**config.mk**
```make
export PLATFORM = asap7
export DESIGN_NAME = multi_channel_inertial_filter
export DESIGN_NICKNAME = d
export VERILOG_FILES = /design/src/rtl/multi_channel_inertial_filter.sv
export SDC_FILE = /design/constraint.sdc
export NUM_CORES = 1
export LEC_CHECK = 0
export ABC_AREA = 1
export ABC_CLOCK_PERIOD_IN_PS = 188
export BUFFER_PORTS_ARGS = -buffer_cell BUFx2_ASAP7_75t_R
export CORE_ASPECT_RATIO = 2
export CORE_MARGIN = 3
export CORE_UTILIZATION = 59
export CORNER = BC
export DETAILED_ROUTE_END_ITERATION = 8
export GPL_TIMING_DRIVEN = 0
export PLACE_DENSITY = 0.86
export SYNTH_ARGS = -nofsm -noshare
export SYNTH_HDL_FRONTEND = slang
export SYNTH_SLANG_ARGS = --single-unit
```
**constraint.sdc**
```tcl
# times in ps, capacitances in fF
create_clock -name clk -period 188 [get_ports clk]
set_clock_uncertainty 10 [all_clocks]
set_input_delay 37.6 -clock clk [delete_from_list [all_inputs] [get_ports clk]]
set_output_delay 37.6 -clock clk [all_outputs]
set_load 2 [all_outputs]
```
**src/rtl/multi_channel_inertial_filter.sv**
```systemverilog
// rtl/multi_channel_inertial_filter.sv - N-channel inertial (debounce) filter with rise/fall persistence
//
// Purpose:
//   Each channel's output follows its input only after the input has differed
//   from the output for a programmed number of consecutive clock-enabled cycles.
//   Shorter glitches are rejected. One-cycle edge pulses and a per-channel
//   settling flag are provided so consumers need no edge detector.
//
// Ports:
//   clk          rising-edge clock
//   async_reset  asynchronous active-high reset (loads INIT_VALUE, clears state)
//   CE           clock enable; filter state advances only when CE=1
//   synch_reset  synchronous re-seed of outputs from inputs, qualified by CE
//   data_in      raw inputs, already synchronised to clk
//   data_out     filtered outputs (registered)
//   rise_pulse   one-clk pulse when data_out[i] goes 0->1
//   fall_pulse   one-clk pulse when data_out[i] goes 1->0
//   settling     registered count[i]!=0 (a candidate change is being timed)

module multi_channel_inertial_filter #(
    parameter int CHANNELS   = 4,
    parameter int RISE_COUNT = 10,
    parameter int FALL_COUNT = 10,
    parameter bit INIT_VALUE = 1'b0,
    localparam int MAX_COUNT = (RISE_COUNT > FALL_COUNT) ? RISE_COUNT : FALL_COUNT,
    localparam int CNT_W     = $clog2(MAX_COUNT + 1)
) (
    input  logic                clk,
    input  logic                async_reset,
    input  logic                CE,
    input  logic                synch_reset,
    input  logic [CHANNELS-1:0] data_in,
    output logic [CHANNELS-1:0] data_out,
    output logic [CHANNELS-1:0] rise_pulse,
    output logic [CHANNELS-1:0] fall_pulse,
    output logic [CHANNELS-1:0] settling
);

    // Terminal counts: the change commits on the edge where the count already
    // holds TH-1, i.e. on the TH-th consecutive differing sample.
    localparam logic [CNT_W-1:0] RISE_M1 = CNT_W'(RISE_COUNT - 1);
    localparam logic [CNT_W-1:0] FALL_M1 = CNT_W'(FALL_COUNT - 1);

    logic [CHANNELS-1:0] r_out;
    logic [CHANNELS-1:0] r_rise;
    logic [CHANNELS-1:0] r_fall;
    logic [CHANNELS-1:0] r_settle;
    logic [CNT_W-1:0]    r_cnt [CHANNELS];

    logic [CHANNELS-1:0] w_out_nxt;
    logic [CHANNELS-1:0] w_rise_nxt;
    logic [CHANNELS-1:0] w_fall_nxt;
    logic [CHANNELS-1:0] w_settle_nxt;
    logic [CNT_W-1:0]    w_cnt_nxt [CHANNELS];

    always_comb begin
        for (int i = 0; i < CHANNELS; i++) begin
            // Hold state and drop pulses by default; pulses therefore last one
            // clk even when CE is low on the following edge.
            w_out_nxt[i]  = r_out[i];
            w_cnt_nxt[i]  = r_cnt[i];
            w_rise_nxt[i] = 1'b0;
            w_fall_nxt[i] = 1'b0;
            if (CE) begin
                if (synch_reset) begin
                    // Silent re-seed: no edge pulse.
                    w_out_nxt[i] = data_in[i];
                    w_cnt_nxt[i] = '0;
                end else if (data_in[i] == r_out[i]) begin
                    w_cnt_nxt[i] = '0;
                end else if (r_cnt[i] == (data_in[i] ? RISE_M1 : FALL_M1)) begin
                    // Threshold follows the current input, so a mid-run flip
                    // (which resets the count via the match branch) never commits.
                    w_out_nxt[i]  = data_in[i];
                    w_cnt_nxt[i]  = '0;
                    w_rise_nxt[i] = data_in[i];
                    w_fall_nxt[i] = ~data_in[i];
                end else begin
                    w_cnt_nxt[i] = r_cnt[i] + 1'b1;
                end
            end
            // With CE low the count holds, so this also holds settling.
            w_settle_nxt[i] = (w_cnt_nxt[i] != '0);
        end
    end

    always_ff @(posedge clk or posedge async_reset) begin
        if (async_reset) begin
            r_out    <= {CHANNELS{INIT_VALUE}};
            r_rise   <= '0;
            r_fall   <= '0;
            r_settle <= '0;
            for (int i = 0; i < CHANNELS; i++) begin
                r_cnt[i] <= '0;
            end
        end else begin
            r_out    <= w_out_nxt;
            r_rise   <= w_rise_nxt;
            r_fall   <= w_fall_nxt;
            r_settle <= w_settle_nxt;
            for (int i = 0; i < CHANNELS; i++) begin
                r_cnt[i] <= w_cnt_nxt[i];
            end
        end
    end

    assign data_out   = r_out;
    assign rise_pulse = r_rise;
    assign fall_pulse = r_fall;
    assign settling   = r_settle;

endmodule

```
== After elaboration in Yosys (flattened, before gate mapping) ==
Index checks and enable logic that the tools add are counted.
Widths: inputs -> output; s select.
Word-level totals
  register bits: 32
  bits of input ports: 8
  logic and storage cells: 103
Operators by class
  add/subtract/negate cells: 4
  eq/ne operators: 12
  muxes and demuxes: 60
  bitwise gates (word level): 4
  reduce and logical (&&, ||, !) cells: 12
Operators with widths (count)
  $mux 4: 16
  $mux 1: 44
  $add 4x1->4 const B: 4
  $eq 4x4->1 const B: 4
  $reduce_bool 4->1: 4
  $reduce_and 3->1: 4
  $ne 2x2->1 const B: 4
  $reduce_bool 2->1: 4
  $eq 1x1->1: 4
  $not 1->1: 4

== Longest topological paths before layout ==
Gate-level depths: netlist of run 1.
  depth in word-level cells: 6
  depth in mapped cells: 9
  gate-level depth less buffers: 8

== Worst setup path before layout of run 1 ==
No wires, ideal clock.
  path kind: register to register
  from: register r_cnt[0] in the netlist's numbering
  to: register r_settle[3], in the netlist settling[3]
  arrival time: 148.0 ps
  path slack: 14.6 ps
  stages on the path, launching flop included: 7
  clock period less this slack: 173.4 ps
  path through: DFFASRHQNx1 INVx1 NAND2x1 NOR3x1 NOR2x1 NAND2x1 NAND3x2
On the way
  word-level cells in the longest chain between the ends: 6
  elaborated cells between the ends (all ways): 7
  classes of those cells: 1 x add/sub; 1 x eq/ne; 4 x mux; 1 x reduce/logical
RTL lines
  start: declaration: RTL line 48  | logic [CNT_W-1:0] r_cnt [CHANNELS];
  start signal: indexed assignment: RTL line 102  | r_cnt[i] <= w_cnt_nxt[i];
  $add 4x1->4 or $eq 4x4->1 (tied branches): RTL line 79, 71
  $mux 4: RTL line 71  | end else if (r_cnt[i] == (data_in[i] ? RISE_M1 : FALL_M1)) begin
  $mux 4: RTL line 69  | end else if (data_in[i] == r_out[i]) begin
  $mux 4: RTL line 65  | if (synch_reset) begin
  $mux 4 *: RTL line 64  | if (CE) begin
  $reduce_bool 4->1 *: RTL line 83  | w_settle_nxt[i] = (w_cnt_nxt[i] != '0);
  net w_settle_nxt[3]: RTL line 53  | logic [CHANNELS-1:0] w_settle_nxt;
  end signal: assignment: RTL line 100  | r_settle <= w_settle_nxt;
  end: declaration: RTL line 47  | logic [CHANNELS-1:0] r_settle;
The timed path passes the listed nets; every way through them passes the cells marked *.
A chain may end at the register's enable or synchronous reset.

== Worst setup path in the final report of run 1 ==
  from: register r_cnt[13] in the netlist's numbering
  to: register r_settle[0], in the netlist settling[0]
Same word-level chain as after synthesis.

==> results of run 1 <==
-- logic make-up (layout without fill, tap and decap cells) --
kind of cell | count (synthesis) | count (layout) | share of synthesized area [%]
flip-flops | 32 | 32 | 42.3
buffers and inverters | 49 | 81 | 9.52
AND/OR/NAND/NOR | 79 | 79 | 31.5
other | 1 | 32 | 0.153
XOR/XNOR | 8 | 8 | 4.53
AO/OA/AOI/OAI | 30 | 30 | 12.0
-- worst paths after layout --
| kind | from | end | slack (ps) | cells past startpoint |
|---|---|---|---|---|
| setup reg to reg | r_cnt[13] | settling[0] | 8 | 5 |
| min in group asynchronous | async_reset | r_cnt[6] | 33 | 2 |
| max in group asynchronous | async_reset | data_out[3] | 96 | 2 |
| setup / recovery | r_cnt[13] | settling[0] | 8 | 5 |
| hold reg to reg | r_cnt[7] | r_cnt[7] | 47 | 3 |
| hold / removal | data_in[1] | rise_pulse[1] | 5 | 2 |
-- per-stage QoR --
| stage | setup WS (ps) | util (%) | area (um2) | total power [W] |
|---|---|---|---|---|
| after floorplan | 14.6 | - | 30.0 | 0.000426 |
| after global placement | 7.46 | 73.3 | 33.7 | 0.000462 |
| after detailed placement | 6.84 | 73.3 | 33.7 | 0.000465 |
| after CTS | 4.62 | 74.8 | 34.3 | 0.000616 |
| after global routing | 2.16 | 75.1 | 34.5 | 0.000641 |
| final | 7.57 | 75.1 | 34.5 | 0.000616 |
-- cells in the mapped netlist --
library cell,instances
AND2x4,1
TIEHIx1,1
AND3x2,1
NAND3x1,5
XOR2x2,5
OAI21x1,19
XOR2x1,1
AOI21x1,7
AND2x2,5
BUFx12f,2
NOR3x2,2
OA21x2,4
NAND3x2,2
NAND2x1,22
XNOR2x2,2
AND3x1,10
NOR3x1,6
NAND2x2,3
INVx4,1
NOR2x2,4
INVx1,45
INVx8,1
NOR2x1,18
DFFASRHQNx1,32
-- area by class of cell --
| type | count | area (um2) | area share [%] |
|---|---|---|---|
| inverter | 47 | 2.20 | 6.38 |
| timing repair buffer | 24 | 1.78 | 5.15 |
| tie | 32 | 1.40 | 4.06 |
| buffer | 2 | 0.525 | 1.52 |
| tap | 70 | 2.04 | 5.91 |
| clock buffer | 8 | 0.685 | 1.99 |
| multi-input combinational | 117 | 13.7 | 39.8 |
| sequential | 32 | 12.1 | 35.2 |
-- cells in the final DEF (no fill, tap or decap), types with 2 or more instances in the layout --
| cell | netlist | layout |
|---|---|---|
| NAND2x1 | 22 | 22 |
| DFFASRHQNx1 | 32 | 32 |
| INVx1 | 45 | 45 |
| NAND2x2 | 3 | 3 |
| NAND3x1 | 5 | 5 |
| NOR2x2 | 4 | 4 |
| NOR3x2 | 2 | 2 |
| AND3x1 | 10 | 10 |
| BUFx3 | 0 | 2 |
| OA21x2 | 4 | 4 |
| AOI21x1 | 7 | 7 |
| XNOR2x2 | 2 | 2 |
| NOR2x1 | 18 | 18 |
| NAND3x2 | 2 | 2 |
| NOR3x1 | 6 | 6 |
| BUFx2 | 0 | 29 |
| XOR2x2 | 5 | 5 |
| BUFx12f | 2 | 2 |
| TIEHIx1 | 1 | 32 |
| AND2x2 | 5 | 5 |
| OAI21x1 | 19 | 19 |
-- registers in the layout (all words and copies together), names as in the netlist --
name / count
fall_pulse: 4
r_cnt: 16
data_out: 4
settling: 4
rise_pulse: 4
-- metal layers --
metal	share of wire, %	up-vias	wire length, um	global-route usage [%]
M1	-	688	-	-
M2	29	922	133	5.72
M3	59	67	270	8.05
M4	5.9	23	27	1.18
M5	5.3	0	24	1.52
M6	0	0	0	0
M7	0	-	0	0
-- where the power goes --
| group | switching [W] | internal [W] |
|---|---|---|
| registers | 0.0000284 | 0.000214 |
| logic | 0.000129 | 0.0000888 |
| clock network | 0.0000823 | 0.0000729 |
==> reports/metrics.yaml, run 1 <==
cpLargestDelayFamily: "simple AND/OR/NAND/NOR gates"
cts_inserted_buffers: 5
period_share_pct: 96.0
worstSkewPairLatency_ps: 36
wire_per_inst_um: 1.37
rsz0062_at_grt: "false"
dp_hpwl_um: 381
final_layout_size_suffix_gt1_share_pct: 24.8
cts_resized: 0
cts_tree: "built"
grt_overflow: 0
synth.area.top_cells: "DFFASRHQNx1 42%, OAI21x1 7.7%, INVx1 6.9%"
yosys_warnings: 1
min_period_ps: 180
tightest_slew_ps: 203
tns_ps: 0
ant_nets: 0
root_buffer: "BUFx2"
drcViolationCount: 0
die_area_um2: 173
peakVddDrop_mv: 6.46
setup.worst_path.class: "flip-flop to flip-flop"
via_per_inst: 5.12
place.gp.congestion: 0.528
hold_buffers: 0
dr.pass1.iters: 3
path_cells: "NAND2x1 > NOR3x1 > NOR2x1 > NAND2x1 > NAND3x2"
worstPathRequired_ps: 203
ctsLongestPathBuffers: 2
fmax_mhz: 5540
synth_area_um2: 28.7
path_buf_inv: 0
die_x_um: 10.9
cp-start-kind: "flip-flop"
synth_seq_cells: 32
wl_um: 455
setup_viol: 0
grt_pass1_wl_um: 773
syn2layout_area_growth_pct: 20.5
fin_nets: 269
row_count: 35
finalHoldViolCount: 0
clock-sinks: 32
drt-initial-drc-count: 12
grt_max_degree: 33
p_per_area_mw_per_mm2: 17800
slew_viol_final: 0
start_util_pct: 62.4
dpl.cell_count: 322
status: "completed"
yosysUniqueCellTypes: 24
hp-class: "input pin to flip-flop"
p_leak_nw: 16.0
synth_top_area_share_pct: 42.3
maxSlewHeadroom_pct: 36.7
vias: 1700
ioPinCount: 24
cp-end-kind: "flip-flop"
yosysSeqAreaShare_pct: 42.3
instances_no_fill: 332
gr-usage-all-layers_pct: 3.43
portBuffers: 22
fillers: 259
grt_pass1_vias: 1729
core_um2: 45.9
insertedDiodeCount: 0
critPathMaxStageDelay_ps: 62
clk_pin_slew_worst_paths_ps: 21
dieHeight_um: 15.9
cp_common_cell: "NAND2x1"
syn_area_per_cell_um2: 0.144
htree_levels: 2
crit_arrival_ps: 195
synth_top_area_cell: "DFFASRHQNx1"
drv.max_cap_violation_count: 0
synthCells: 199
crit_slowest_cell: "DFFASRHQNx1"
critPathMaxFanout: 4
hold_slack_ps: 4.59
postCtsSetupRepairBufs: 0
Note: power is estimated with default switching activity, not from simulation.
==> inputs of run 2 (changes only) <==
--- a/config.mk
+++ b/config.mk
@@ -15,6 +15,7 @@
 export DETAILED_ROUTE_END_ITERATION = 8
 export GPL_TIMING_DRIVEN = 0
 export PLACE_DENSITY = 0.86
+export SETUP_SLACK_MARGIN = 15.0
 export SYNTH_ARGS = -nofsm -noshare
 export SYNTH_HDL_FRONTEND = slang
 export SYNTH_SLANG_ARGS = --single-unit
==> run 2 against run 1 <==
  * Clock-buffer cell count decreased by 1
  * Combinational power increased by 11%
  * Final cell count increased by 3.0%
  * Setup slack improved by 10 ps
  * Die area unchanged
  * Wire length increased by 7.3%
  * Core utilization increased by 2.2 points
  * Critical path depth increased by 1
  * Highest routed layer unchanged
==> reports/metrics.yaml, run 2 (same netlist as run 1, synthesis figures left out) <==
grt_max_degree: 33
min_period_ps: 170
seq_power_share_pct: 36.5
cts_inserted_buffers: 5
gr-usage-all-layers_pct: 3.60
via_per_inst: 5.27
fmax_mhz: 5870
dp_hpwl_um: 391
worstSkewPairLatency_ps: 37
switching_power_w: 0.000244
start_util_pct: 62.4
drcViolationCount: 0
vias: 1802
grt_pass1_vias: 1829
mostFrequentLayoutCells: "43 x INVx1, 32 x DFFASRHQNx1, 32 x TIEHIx1"
cp-start-kind: "flip-flop"
ioPinCount: 24
switching_share_pct: 38.0
top_register: "r_cnt"
portBuffers: 22
layout_commonest_cell: "INVx1"
cts_tree: "built"
power_frac_clock_pct: 25.9
setup_viol: 0
htree_levels: 2
place.gp.congestion: 0.498
drt-initial-drc-count: 14
wl_um: 488
setup.worst_path.class: "flip-flop to flip-flop"
syn2layout_area_growth_pct: 24.0
critPathMaxFanout: 2
p_leak_nw: 17.1
ctsLongestPathBuffers: 2
largest_register_ffs: 16
hp-class: "input pin to flip-flop"
hold_buffers: 0
wire_per_inst_um: 1.43
status: "completed"
tns_ps: 0
dpl.cell_count: 322
rsz0062_at_grt: "true"
peakVddDrop_mv: 6.00
fillers: 253
cp-end-kind: "flip-flop"
die_x_um: 10.9
crit_arrival_ps: 187
worstPathRequired_ps: 204
dr.pass1.iters: 4
drv.max_cap_violation_count: 0
power_frac_comb_pct: 37.6
core_um2: 45.9
instances_no_fill: 342
die_area_um2: 173
final_layout_size_suffix_gt1_share_pct: 28.3
grt_pass1_wl_um: 815
root_buffer: "BUFx2"
row_count: 35
grt_overflow: 0
slew_viol_final: 0
dieHeight_um: 15.9
clock-sinks: 32
period_share_pct: 90.6
power.total_w: 0.000642
fin_nets: 280
clk_pin_slew_worst_paths_ps: 22
ant_nets: 0
p_per_area_mw_per_mm2: 18100
tightest_slew_ps: 193
insertedDiodeCount: 0
internal_power_w: 0.000398
maxSlewHeadroom_pct: 39.6
finalHoldViolCount: 0
run 2: cell count changes in the layout (fill, tap and decap cells not counted):
cell	change
BUFx3	+11
BUFx2	-2
INVx1	-2
INVx2	+2
BUFx8	+1
run 2: critical path, stage by stage, from the launching register on:
cell and delay, ps:
DFFASRHQNx1 50, INVx1 16, NAND2x1 17, NOR3x1 17, NOR2x1 17, NAND2x1 16, NAND3x2 16
run 2: layout make-up:
cell class / instances / area, um2 / share of cell area [%]
Tie cell: 32 / 1.40 / 3.94
Tap cell: 70 / 2.04 / 5.74
Clock buffer: 7 / 0.714 / 2.01
Multi-Input combinational cell: 117 / 13.7 / 38.7
Sequential cell: 32 / 12.1 / 34.1
Buffer: 2 / 0.525 / 1.48
Timing Repair Buffer: 35 / 2.74 / 7.71
Inverter: 47 / 2.23 / 6.28
run 2: power groups by stage:
stage / Combinational, W / Clock (W) / Sequential [W]
after global placement: 0.000212 / 0 / 0.000248
final: 0.000241 / 0.000166 / 0.000234
after CTS: 0.000234 / 0.000167 / 0.000237
after floorplan: 0.000180 / 0 / 0.000246
after global routing: 0.000253 / 0.000176 / 0.000236
after detailed placement: 0.000215 / 0 / 0.000249
run 2: timing repair:
| item | 4_1_cts | 5_1_grt |
|---|---|---|
| setup endpoints to repair | 8 | 7 |
| gates resized for setup | 0 | 1 |
| pin swaps | 0 | 0 |
| setup buffers | 7 | 6 |
| cloned | 0 | 0 |
run 2: final timing paths:
kind / from / to / slack (ps) / cells after the start
setup / recovery: r_cnt[3] / settling[3] / 18 / 6
hold reg to reg: data_out[2] / data_out[2] / 42 / 2
max in group asynchronous: async_reset / r_cnt[5] / 101 / 2
min in group asynchronous: async_reset / rise_pulse[1] / 39 / 2
setup reg to reg: r_cnt[3] / settling[3] / 18 / 6
hold / removal: data_in[1] / rise_pulse[1] / 5 / 2
run 2: per-stage QoR:
stage	setup slack [ps]	hold slack [ps]	util, %	cell area (um2)
floorplan	16.7	26.9	-	30.0
global placement	9.52	43.9	73.3	33.7
detailed placement	8.92	45.1	73.3	33.7
CTS	15.4	5.05	76.2	35.0
global route	14.8	3.72	77.4	35.5
finish	17.7	5.41	77.4	35.5
run 2: per-layer routing:
metal	vias to the layer above	GRT usage (%)	routed length (um)	part of all wire, %
M7	-	0	0	0
M6	0	0	0	0
M5	0	1.22	16	3.3
M4	17	1.87	46	9.4
M3	65	8.57	285	58
M2	1009	5.66	140	29
M1	711	-	-	-
==> inputs of run 3 (changes only) <==
--- a/config.mk
+++ b/config.mk
@@ -5,16 +5,15 @@
 export SDC_FILE = /design/constraint.sdc
 export NUM_CORES = 1
 export LEC_CHECK = 0
-export ABC_AREA = 1
 export ABC_CLOCK_PERIOD_IN_PS = 188
 export BUFFER_PORTS_ARGS = -buffer_cell BUFx2_ASAP7_75t_R
 export CORE_ASPECT_RATIO = 2
 export CORE_MARGIN = 3
-export CORE_UTILIZATION = 59
+export CORE_UTILIZATION = 58
 export CORNER = BC
 export DETAILED_ROUTE_END_ITERATION = 8
 export GPL_TIMING_DRIVEN = 0
-export PLACE_DENSITY = 0.86
+export PLACE_DENSITY = 0.85
 export SETUP_SLACK_MARGIN = 15.0
 export SYNTH_ARGS = -nofsm -noshare
 export SYNTH_HDL_FRONTEND = slang
==> run 3 against run 2 <==
  * Wire length rose by 0.20%
  * Global-route usage hardly changed
  * Non-clock buffer count down 4
  * Register-to-register slack improved by 6 ps
  * Highest routed layer unchanged
  * Via count up 0.83%
  * Combinational power decreased by 36%
  * Critical path type is now flip-flop to output port
==> reports/metrics.yaml, run 3 <==
root_buffer: "BUFx2"
cts_resized: 0
wl_um: 489
min_period_ps: 167
p_per_area_mw_per_mm2: 17000
cp.depth: 2
peakVddDrop_mv: 5.68
dpl.cell_count: 301
cp-end-kind: "output port"
drv.max_cap_violation_count: 0
m3_length_um: 263
dieHeight_um: 15.4
core_um2: 41.4
crit_path_end: "data_out[0]"
finalHoldViolCount: 0
drcViolationCount: 0
yosys_warnings: 1
fin_nets: 252
place.gp.congestion: 0.535
yosysSeqAreaShare_pct: 47.6
drt-m2-wl_um: 158
yosysUniqueCellTypes: 23
tightest_slew_ps: 196
die_area_um2: 164
slew_viol_final: 0
r2r-end: "r_cnt[7]"
gr-usage-all-layers_pct: 3.61
layout_commonest_cell: "BUFx2"
syn2layout_area_growth_pct: 22.5
synthArstFlopShare_pct: 100
synth_area_um2: 25.5
synth_top_area_share_pct: 47.6
path_buf_inv: 2
row_count: 33
largest_register_ffs: 16
instances_no_fill: 310
mostFrequentLayoutCells: "33 x BUFx2, 32 x DFFASRHQNx1, 32 x TIEHIx1"
die_x_um: 10.7
htree_levels: 2
start_util_pct: 61.6
drt-initial-drc-count: 97
grt_overflow: 0
synth_top_area_cell: "DFFASRHQNx1"
synth_seq_cells: 32
setup.worst_path.class: "flip-flop to output port"
grt_pass1_vias: 1632
rsz0062_at_grt: "false"
worstSetupStartpoint: "data_out[0]"
setup_viol: 0
crit_arrival_ps: 119
cp-start-kind: "flip-flop"
synth_common_cells: "32 x DFFASRHQNx1, 30 x INVx1, 13 x NAND2x1"
hp-class: "input pin to flip-flop"
wire_per_inst_um: 1.58
worstPathRequired_ps: 140
critPathMaxStageDelay_ps: 52
dr.pass1.iters: 3
insertedDiodeCount: 0
ctsLongestPathBuffers: 2
grt_max_degree: 33
period_share_pct: 88.6
critPathMaxFanout: 4
final_layout_size_suffix_gt1_share_pct: 28.3
hold_slack_ps: 2.38
top_register: "r_cnt"
crit_slowest_cell: "DFFASRHQNx1"
power.total_w: 0.000531
worstRegToRegCells: 4
fmax_mhz: 6000
grt_pass1_wl_um: 770
portBuffers: 22
cts_inserted_buffers: 5
clk_pin_slew_worst_paths_ps: 22
syn_area_per_cell_um2: 0.140
worstSkewPairLatency_ps: 35
yosysMostFrequentCell: "DFFASRHQNx1"
routed-wl-m4_um: 47
status: "completed"
synthCells: 182
via_per_inst: 5.86
p_leak_nw: 14.2
maxSlewHeadroom_pct: 38.7
r2r_start: "r_cnt[4]"
synth.area.top_cells: "DFFASRHQNx1 48%, INVx1 5.1%, XNOR2x2 5.0%"
ant_nets: 0
ioPinCount: 24
cts_tree: "built"
path_cells: "INVx1 > BUFx2"
clock-sinks: 32
regToRegSetupSlack_ps: 23
vias: 1817
tns_ps: 0
synthFlopType: "DFFASRHQNx1"
dp_hpwl_um: 375
cpLargestDelayFamily: "flip-flops"
-- run 3: cell count changes after synthesis, moves of 8 or more --
| cell | before | now |
|---|---|---|
| NOR2x1 | 18 | 8 |
| AND4x1 | 0 | 8 |
| NAND2x1 | 22 | 13 |
| INVx1 | 45 | 30 |
| OR4x1 | 0 | 8 |
| OAI21x1 | 19 | 8 |
| OR3x1 | 0 | 8 |
-- run 3: worst min-delay path by stage --
stage | start | end | slack, ps | depth (start not counted)
after floorplan | data_in[0] | rise_pulse[0] | 26 | 1
after detailed placement | r_cnt[0] | r_cnt[0] | 39 | 1
after global routing | data_in[0] | rise_pulse[0] | 0.5 | 2
final | data_in[0] | rise_pulse[0] | 2 | 2
after global placement | r_cnt[0] | r_cnt[0] | 38 | 1
after CTS | data_in[0] | rise_pulse[0] | 2 | 2
-- run 3: final cells by class --
type	instances	area [um2]
multi-input cells	105	10.9
plain buffers	9	0.831
clock buffers	7	0.671
well taps	66	1.92
tie cells	32	1.40
fillers	233	10.1
flip-flops and latches	32	12.1
repair buffers	24	1.78
inverters	35	1.62
-- run 3: cells by family (layout without fill, tap and decap cells) --
group                  Yosys count  after routing  synth area share [%]
buffers and inverters           44             75                  9.61
other                            1             32                 0.172
AO/OA/AOI/OAI                   28             28                  12.6
AND/OR/NAND/NOR                 69             69                  25.0
flip-flops                      32             32                  47.6
XOR/XNOR                         8              8                  5.03
-- run 3: per-stage QoR --
| stage | utilization (%) | cell area [um2] | setup slack (ps) |
|---|---|---|---|
| 2_1_floorplan | - | 26.9 | 27.6 |
| 3_3_place_gp | 73.4 | 30.4 | 21.0 |
| 3_5_place_dp | 73.4 | 30.4 | 20.7 |
| 4_1_cts | 75.1 | 31.1 | 19.1 |
| 5_1_grt | 75.5 | 31.2 | 15.4 |
| 6_report | 75.5 | 31.2 | 21.4 |
-- run 3: repair_timing --
item,4_1_cts,5_1_grt
setup buffers,0,2
hold buffers,0,0
setup endpoints to repair,0,2
-- run 3: worst reg2reg max path: stages, from the launching register on --
cell         delay (ps)
DFFASRHQNx1          61
INVx1                23
AND3x1               25
XNOR2x2              22
AND2x2               14
-- run 3: layer usage --
metal | track usage [%] | part of all wire [%] | vias up
M7 | 0 | 0 | -
M4 | 1.46 | 9.6 | 21
M2 | 6.73 | 32 | 991
M6 | 0 | 0 | 0
M3 | 7.99 | 54 | 110
M5 | 1.15 | 3.9 | 0
M1 | - | - | 695
-- run 3: report_power, final --
| group | switching (W) | internal (W) | leakage, nW |
|---|---|---|---|
| logic | 0.0000853 | 0.0000700 | 10.3 |
| clock network | 0.0000811 | 0.0000783 | 0.489 |
| registers | 0.0000209 | 0.000196 | 3.37 |
